[config.mk]
export PLATFORM = asap7
export DESIGN_NAME = controle_relogio
export DESIGN_NICKNAME = d
export VERILOG_FILES = /design/src/rtl/controle_relogio.sv
export SDC_FILE = /design/constraint.sdc
export NUM_CORES = 1
export LEC_CHECK = 0
export ABC_AREA = 1
export BUFFER_PORTS_ARGS = -buffer_cell BUFx2_ASAP7_75t_R
export CAP_MARGIN = 0
export CORE_MARGIN = 2.5
export CORE_UTILIZATION = 40
export CORNER = BC
export DETAILED_ROUTE_END_ITERATION = 8
export SETUP_SLACK_MARGIN = 30.0
export SYNTH_ARGS = -nofsm -noshare
export SYNTH_HDL_FRONTEND = slang
export SYNTH_SLANG_ARGS = --single-unit
[constraint.sdc]
# times in ps, capacitances in fF
create_clock -name clk_in -period 469 [get_ports clk_in]
set_input_delay 23.45 -clock clk_in [delete_from_list [all_inputs] [get_ports clk_in]]
set_output_delay 23.45 -clock clk_in [all_outputs]
set_load 3 [all_outputs]
[src/rtl/controle_relogio.sv]
// Digital clock controller: HH:MM:SS counting driven by a 1 Hz strobe, plus a
// three-mode button interface for setting hours and minutes with a blink flag.
module controle_relogio #(
  parameter int unsigned HOURS_MOD = 24
) (
  input  logic       clk_in,
  input  logic       rst,
  input  logic       clk_1hz,
  input  logic       btn_mode,
  input  logic       btn_inc,
  output logic [4:0] hours,
  output logic [5:0] minutes,
  output logic [5:0] seconds,
  output logic [1:0] mode,
  output logic       blink
);

  localparam logic [1:0] StRun     = 2'd0;
  localparam logic [1:0] StSetHour = 2'd1;
  localparam logic [1:0] StSetMin  = 2'd2;

  localparam logic [4:0] HourMax = 5'(HOURS_MOD - 1);
  localparam logic [5:0] SixtyMax = 6'd59;

  logic clk_d;
  logic mode_s1_q, mode_s2_q, mode_hist_q;
  logic inc_s1_q, inc_s2_q, inc_hist_q;
  logic tick, mode_pulse, inc_pulse;

  logic [4:0] hours_q, hours_d, run_hours;
  logic [5:0] minutes_q, minutes_d, run_minutes;
  logic [5:0] seconds_q, seconds_d, run_seconds;
  logic [1:0] mode_q, mode_d;
  logic       blink_q, blink_d;

  // Edge detectors; flops reset high so inputs already high at release stay silent.
  always_ff @(posedge clk_in) begin
    if (!rst) begin
      clk_d       <= 1'b1;
      mode_s1_q   <= 1'b1;
      mode_s2_q   <= 1'b1;
      mode_hist_q <= 1'b1;
      inc_s1_q    <= 1'b1;
      inc_s2_q    <= 1'b1;
      inc_hist_q  <= 1'b1;
    end else begin
      clk_d       <= clk_1hz;
      mode_s1_q   <= btn_mode;
      mode_s2_q   <= mode_s1_q;
      mode_hist_q <= mode_s2_q;
      inc_s1_q    <= btn_inc;
      inc_s2_q    <= inc_s1_q;
      inc_hist_q  <= inc_s2_q;
    end
  end

  assign tick       = clk_1hz & ~clk_d;
  assign mode_pulse = mode_s2_q & ~mode_hist_q;
  assign inc_pulse  = inc_s2_q & ~inc_hist_q;

  // Time advanced by one second, with cascaded compare-at-maximum wraps.
  always_comb begin
    run_seconds = (seconds_q == SixtyMax) ? 6'd0 : seconds_q + 6'd1;
    run_minutes = minutes_q;
    run_hours   = hours_q;
    if (seconds_q == SixtyMax) begin
      run_minutes = (minutes_q == SixtyMax) ? 6'd0 : minutes_q + 6'd1;
      if (minutes_q == SixtyMax) begin
        run_hours = (hours_q == HourMax) ? 5'd0 : hours_q + 5'd1;
      end
    end
  end

  always_comb begin
    hours_d   = hours_q;
    minutes_d = minutes_q;
    seconds_d = seconds_q;
    mode_d    = mode_q;
    blink_d   = blink_q;
    if (mode_pulse) begin
      // Mode change dominates: any inc is dropped and blink restarts visible.
      blink_d = 1'b1;
      case (mode_q)
        StRun: begin
          mode_d = StSetHour;
          if (tick) begin
            hours_d   = run_hours;
            minutes_d = run_minutes;
            seconds_d = run_seconds;
          end
        end
        StSetHour: mode_d = StSetMin;
        StSetMin: begin
          mode_d    = StRun;
          seconds_d = 6'd0;
        end
        default: mode_d = StRun;
      endcase
    end else begin
      case (mode_q)
        StRun: begin
          if (tick) begin
            hours_d   = run_hours;
            minutes_d = run_minutes;
            seconds_d = run_seconds;
          end
        end
        StSetHour: begin
          if (tick) blink_d = ~blink_q;
          if (inc_pulse) hours_d = (hours_q == HourMax) ? 5'd0 : hours_q + 5'd1;
        end
        StSetMin: begin
          if (tick) blink_d = ~blink_q;
          if (inc_pulse) minutes_d = (minutes_q == SixtyMax) ? 6'd0 : minutes_q + 6'd1;
        end
        default: mode_d = StRun;
      endcase
    end
  end

  always_ff @(posedge clk_in) begin
    if (!rst) begin
      hours_q   <= 5'd0;
      minutes_q <= 6'd0;
      seconds_q <= 6'd0;
      mode_q    <= StRun;
      blink_q   <= 1'b1;
    end else begin
      hours_q   <= hours_d;
      minutes_q <= minutes_d;
      seconds_q <= seconds_d;
      mode_q    <= mode_d;
      blink_q   <= blink_d;
    end
  end

  assign hours   = hours_q;
  assign minutes = minutes_q;
  assign seconds = seconds_q;
  assign mode    = mode_q;
  assign blink   = blink_q;

endmodule

==> flow_summary.ini, run 1 <==
[sta]
setup_viol = 0
min_period_ps = 191
worst_slew_pin_slew_ps = 75.3
setup_slack_ps = 278
slew-limit-headroom_pct = 76.5
slew_viol_final = 0
fmax_mhz = 5230
rsz0062_at_grt = false
report.final.hold_viol_count = 0
fin_tns_setup_ps = 0
finalClockSkew_ps = 5.29
fin_crit_sh_pct = 40.8

[worst_setup_path]
crit_buf_inv = 2
cp_slowest_stage_delay_ps = 64
crit_path_start_kind = register
crit_cells = 8
cp_top_family = flip-flops
worstPathArrival_ps = 221
worstPathRequired_ps = 499
rr_worst_depth = 8
slowest_stage = DFFHQNx1
critPathMostFrequentCell = OAI21x1
crit_type = reg -> reg
cp_max_fo = 5
crit_chain = INVx5 > NAND2x2 > INVx2 > NAND2x1 > OAI21x1 > NAND3x1 > OAI21x1 > NOR2x2
end_kind = register

[detailed_routing]
vias = 1471
drt_wl_total_um = 395
drtIter0Drc = 26
routedWlPerCell_um = 1.45
drt-pass1-iter-count = 2
via_per_inst = 5.41
drc_errors = 0
ant_nets = 0

[synthesis]
synth_comb_area_leader = simple AND/OR/NAND/NOR gates
syn_nets = 195
synth_area_leader_cell = DFFHQNx1
syn_avg_cell_area_um2 = 0.123
ys_types = 24
ys_seq_area_share_pct = 33.8
synth_cells = 190
yosys_warnings = 1
synth_common_cells = 32 x NAND2x1, 29 x INVx1, 27 x DFFHQNx1, 15 x NOR2x1, 12 x AOI21x1
synth_compound_area_share_pct = 16.1
syn_area_um2 = 23.3
yosys_most_used_dff = DFFHQNx1
synthXorXnorAreaFrac_pct = 0
ys_ff_latch = 27
yosys-top-cells-area = DFFHQNx1 34%, NAND2x1 12%, AOI21x1 6.0%
async_reset_ff_share_pct = 0
yosysMostFrequentCell = NAND2x1
yosysTopAreaCellShare_pct = 33.8
yosys.area_share.simple_pct = 41.6
synth_adder_area_share_pct = 0

[cts]
cts_hold_buf = 3
cts_tree = done
post-cts-setup-buffer-count = 0
cts_buffer_depth = 2
cts_buffers = 3
ctsRootBufferMaster = BUFx2
insertion_delay_ps = 40
cts.reportedPaths.clkPinSlew_ps = 39
cts_max_level = 1
clkSinkCount = 27
cts_resized = 0

[grt]
grt_max_degree = 18
overflow = 0
grt_pass1_wl_um = 637
grt_use_total_pct = 3.01
first_global_vias = 1421

[run_status]
status = complete, no violations

[finish]
layout.nets = 224
syn2layout_area_growth_pct = 15.6
n_antenna_cell = 0
drive_gt1_share_pct = 31.2
post-route-cell-area_um2 = 27.0

[power]
p_clk_share_pct = 28.8
switchingPower_uw = 39.8
p_leak_uw = 0.0164
p_int_uw = 104
vdd_drop_max_uv = 1300
total_power_uw = 143
p_seq_share_pct = 62.2
p_sw_share_pct = 27.7
powerDensity_mw_per_mm2 = 5320
p_comb_share_pct = 9.0

[place]
port_buffers = 24
dpl_cell_area_um2 = 26.4
dp_hpwl_um = 331
gp_congestion = 0.510
dpl_worst_slack_ps = 278

[floorplan]
die_area_um2 = 160
core_um2 = 55.1
std_cell_rows = 27
initial_core_util_pct = 42.3
ios = 25
die_x_um = 12.6
die_h_um = 12.6

[hold_path]
holdPathStages = 2
holdCritPathClass = in -> reg

[run]
drv_cap = 0
## cell usage in the layout, fill, tap and decap left out
cell / n
AND2x2: 6
AND2x4: 1
AND3x1: 4
AND3x2: 1
AO21x1: 7
AO221x1: 1
AO32x1: 1
AOI21x1: 12
BUFx2: 30
DFFHQNx1: 27
INVx1: 29
INVx2: 5
INVx5: 2
INVx6: 1
NAND2x1: 32
NAND2x2: 7
NAND3x1: 8
NOR2x1: 15
NOR2x2: 9
NOR3x1: 3
OA21x2: 3
OAI21x1: 10
OR2x2: 3
OR4x1: 1
## power by group through the flow
stage	registers [µW]	logic (µW)	clock network, µW
after global routing	89.4	13.6	44.4
after CTS	89.2	13.1	42.6
after floorplan	92.3	10.6	0
after detailed placement	92.5	12.5	0
after global placement	92.5	12.5	0
final	89.2	12.9	41.4
## kinds of logic (layout without fill, tap and decap cells)
group / after synthesis / in the layout
buffers and inverters: 39 / 67
flip-flops: 27 / 27
AND/OR/NAND/NOR: 90 / 90
AO/OA/AOI/OAI: 34 / 34
## through the flow
stage / instances / hold WS (ps) / utilization [%]
floorplan: 190 / 28.7 / -
global placement: 265 / 30.4 / 47.9
detailed placement: 265 / 30.6 / 47.9
CTS: 272 / 3.71 / 48.9
global route: 272 / 3.90 / 48.9
finish: 272 / 4.45 / 48.9
## layer usage
metal | routed length (µm) | global-route usage, %
M2 | 173 | 6.56
M3 | 171 | 5.35
M4 | 38 | 1.87
M5 | 12 | 0.952
M6 | 0 | 0
M7 | 0 | 0
## path summary, 6_finish.rpt
kind | startpoint | endpoint | slack [ps]
worst max-delay path | mode[1] | minutes[1] | 278
worst min-delay path | rst | mode_s2_q | 4
worst max register to register | mode[1] | minutes[1] | 278
worst min register to register | mode_s1_q | mode_s2_q | 32
## layout make-up
class	instances	area, µm²
clock buffer	3	0.219
clock inverter	1	0.117
fill	322	28.2
inverter	36	1.76
multi-input combinational	124	13.4
sequential	27	7.87
tap	54	1.57
timing repair buffer	27	1.97
## flip-flops by register name, summed over array words and instances, names as in the netlist
| register | flops |
|---|---|
| mode_s2_q | 1 |
| hours | 5 |
| inc_s2_q | 1 |
| minutes | 6 |
| seconds | 6 |
| mode | 2 |
| inc_s1_q | 1 |
| inc_hist_q | 1 |
| clk_d | 1 |
| blink | 1 |
| mode_hist_q | 1 |
| mode_s1_q | 1 |
Note: power is estimated with default switching activity, not from simulation.
==> run 2: changes to the inputs <==
ABC_AREA = 0   (was 1)
clock period = 170 ps   (was 469 ps; I/O delays follow)
==> run 2 against run 1 <==
  * The flow now finishes with violations (setup timing)
  * Clock skew shrank 2.1 ps
  * Sequential power grew to 2.8 times the previous value
  * Via count grew 9.7%
  * Sequential share of layout area shrank 1.3 points
  * Sequential cell count is the same
  * Critical path depth shrank 3
  * Critical endpoint is now minutes[4]
  * Non-clock buffer count grew 43
  * Clock power grew to 2.5 times the previous value
  * Power grew to 2.8 times the previous value
  * Setup slack lost 290 ps
==> flow_summary.ini, run 2 <==
[run_status]
status = finished, violations left
violations = setup timing

[power]
total_power_uw = 397
switchingPower_uw = 97.2
p_seq_share_pct = 62.0
p_leak_uw = 0.0216
p_comb_share_pct = 11.6
p_int_uw = 300
p_clk_share_pct = 26.4
p_sw_share_pct = 24.5
vdd_drop_max_uv = 3800
powerDensity_mw_per_mm2 = 14000

[synthesis]
ys_ff_latch = 27
yosys-top-cells-area = DFFHQNx1 40%, XNOR2x2 5.6%, INVx1 5.3%
synth_cells = 158
synth_common_cells = 27 x DFFHQNx1, 24 x INVx1, 11 x AND2x2, 11 x NAND2x1, 10 x AND3x1
yosys_warnings = 1
syn_avg_cell_area_um2 = 0.126
syn_area_um2 = 19.9
yosys_most_used_dff = DFFHQNx1
yosysTopAreaCellShare_pct = 39.6
yosysMostFrequentCell = DFFHQNx1
synth_area_leader_cell = DFFHQNx1
async_reset_ff_share_pct = 0
syn_nets = 163
ys_types = 30
ys_seq_area_share_pct = 39.6

[floorplan]
die_x_um = 12.1
die_h_um = 12.1
std_cell_rows = 25
ios = 25
die_area_um2 = 145
core_um2 = 47.0
initial_core_util_pct = 42.3

[worst_setup_path]
crit-reg2reg-launch = seconds[0]
crit_path_start = seconds[0]
end_kind = register
cp_max_fo = 4
r2r-end = minutes[4]
crit_end = minutes[4]
rr_worst_depth = 5
worstPathRequired_ps = 209
crit_chain = OR2x2 > OR5x1 > AO221x2 > AO21x1 > AO32x2
crit_type = reg -> reg
cp_slowest_stage_delay_ps = 47
r2r_slack_ps = -13
worstPathArrival_ps = 222
slowest_stage = DFFHQNx1
crit_path_start_kind = register

[cts]
cts_max_level = 1
insertion_delay_ps = 37
cts.reportedPaths.clkPinSlew_ps = 33
cts_tree = done
clkSinkCount = 27
cts_buffer_depth = 2
cts_buffers = 3
ctsRootBufferMaster = BUFx2

[place]
dpl_worst_slack_ps = -17.2
dpl_cell_area_um2 = 25.0
port_buffers = 24
dp_hpwl_um = 327
gp_congestion = 0.517

[sta]
finalClockSkew_ps = 3.16
setup_viol = 10
report.final.hold_viol_count = 0
min_period_ps = 183
rsz0062_at_grt = true
slew_viol_final = 0
setup_slack_ps = -13.1
slew-limit-headroom_pct = 84.8
fmax_mhz = 5460
worst_slew_pin_slew_ps = 48.5
fin_crit_sh_pct = 108

[run]
drv_cap = 0

[finish]
final_cell_mix = 34 x BUFx3, 28 x BUFx2, 25 x DFFHQNx1
drive_gt1_share_pct = 58.0
layout.nets = 232
layout_commonest_cell = BUFx3
n_antenna_cell = 0
syn2layout_area_growth_pct = 42.0
post-route-cell-area_um2 = 28.3

[grt]
use_m2_pct = 7.17
busiest_layer = M3
grt_use_total_pct = 3.52
grt_use_m4_pct = 1.38
grt_max_degree = 16
first_global_vias = 1538
m3_usage_pct = 7.57
overflow = 0
grt_pass1_wl_um = 682

[detailed_routing]
via_per_inst = 5.84
routedWlPerCell_um = 1.56
drtIter0Drc = 27
ant_nets = 0
vias = 1613
drt-pass1-iter-count = 2
drt_wl_total_um = 430
drc_errors = 0

[hold_path]
holdCritPathClass = in -> reg
## run 2: cell types whose count changed in the layout (fill, tap and decap cells not counted), sizes merged, moves of 7 or more
cell / before / now
INV: 37 / 27
XNOR2: 0 / 7
BUF: 30 / 74
NAND3: 8 / 0
OAI21: 10 / 0
NAND2: 39 / 11
AND4: 0 / 7
NOR2: 24 / 6
AOI21: 12 / 1
## run 2: timing repair
| action | CTS | global route |
|---|---|---|
| resized for setup | 18 | 20 |
| pin swaps | 19 | 10 |
| hold buffers | 9 | 0 |
| endpoints found under the setup margin | 21 | 28 |
| hold endpoints to repair | 11 | 0 |
| setup buffers | 6 | 4 |
## run 2: metal layers
metal  wire, µm  vias up  part of all wire (%)
M1            -      666                     -
M6            0        0                     0
M4           34       19                   7.9
M5            8        0                   1.9
M3          220       71                    51
M7            0        -                     0
M2          166      857                    39
## run 2: layout make-up
type	count	area, µm²
inverters	27	1.34
fillers	258	18.7
repair buffers	70	6.44
flip-flops and latches	27	7.90
clock buffers	4	0.292
well taps	50	1.46
multi-input cells	98	10.8
## run 2: worst min-delay path by stage
stage / start / endpoint / slack [ps] / cells after the start
CTS: btn_mode / mode_s1_q / 5 / 4
finish: btn_mode / mode_s1_q / 5 / 4
floorplan: btn_inc / inc_s1_q / 13 / 1
global route: btn_mode / mode_s1_q / 4 / 4
global placement: btn_mode / mode_s1_q / 25 / 2
detailed placement: btn_inc / inc_s1_q / 25 / 2
## run 2: stage by stage
stage	std cells	utilization (%)	hold WS, ps	TNS, ps
after global placement	253	53.3	24.7	-82.7
final	276	60.1	5.08	-83.2
after CTS	272	58.2	4.53	-83.9
after global routing	276	60.1	4.08	-142
after detailed placement	253	53.3	24.7	-90.1
after floorplan	158	-	13.1	-75.3
## run 2: power by group through the flow
| stage | sequential, µW | clock (µW) | combinational [µW] |
|---|---|---|---|
| final | 246 | 105 | 46.2 |
| after detailed placement | 255 | 0 | 33.7 |
| after floorplan | 255 | 0 | 25.0 |
| after global routing | 246 | 110 | 48.1 |
| after global placement | 255 | 0 | 33.4 |
| after CTS | 246 | 105 | 43.2 |
## run 2: critical path: cells and delay by family (launching register included)
family | cells | cell delay, ps
AOI/OAI and AO/OA | 3 | 76
DFF | 1 | 47
and+or+nand+nor | 2 | 60
## run 2: kinds of logic (layout without fill, tap and decap cells)
| kind of cell | Yosys count | after routing | share of synthesized area (%) |
|---|---|---|---|
| AND/OR/NAND/NOR | 61 | 61 | 28.9 |
| AO/OA/AOI/OAI | 29 | 29 | 16.6 |
| XOR/XNOR | 8 | 8 | 6.45 |
| flip-flops | 27 | 27 | 39.6 |
| buffers and inverters | 33 | 101 | 8.42 |
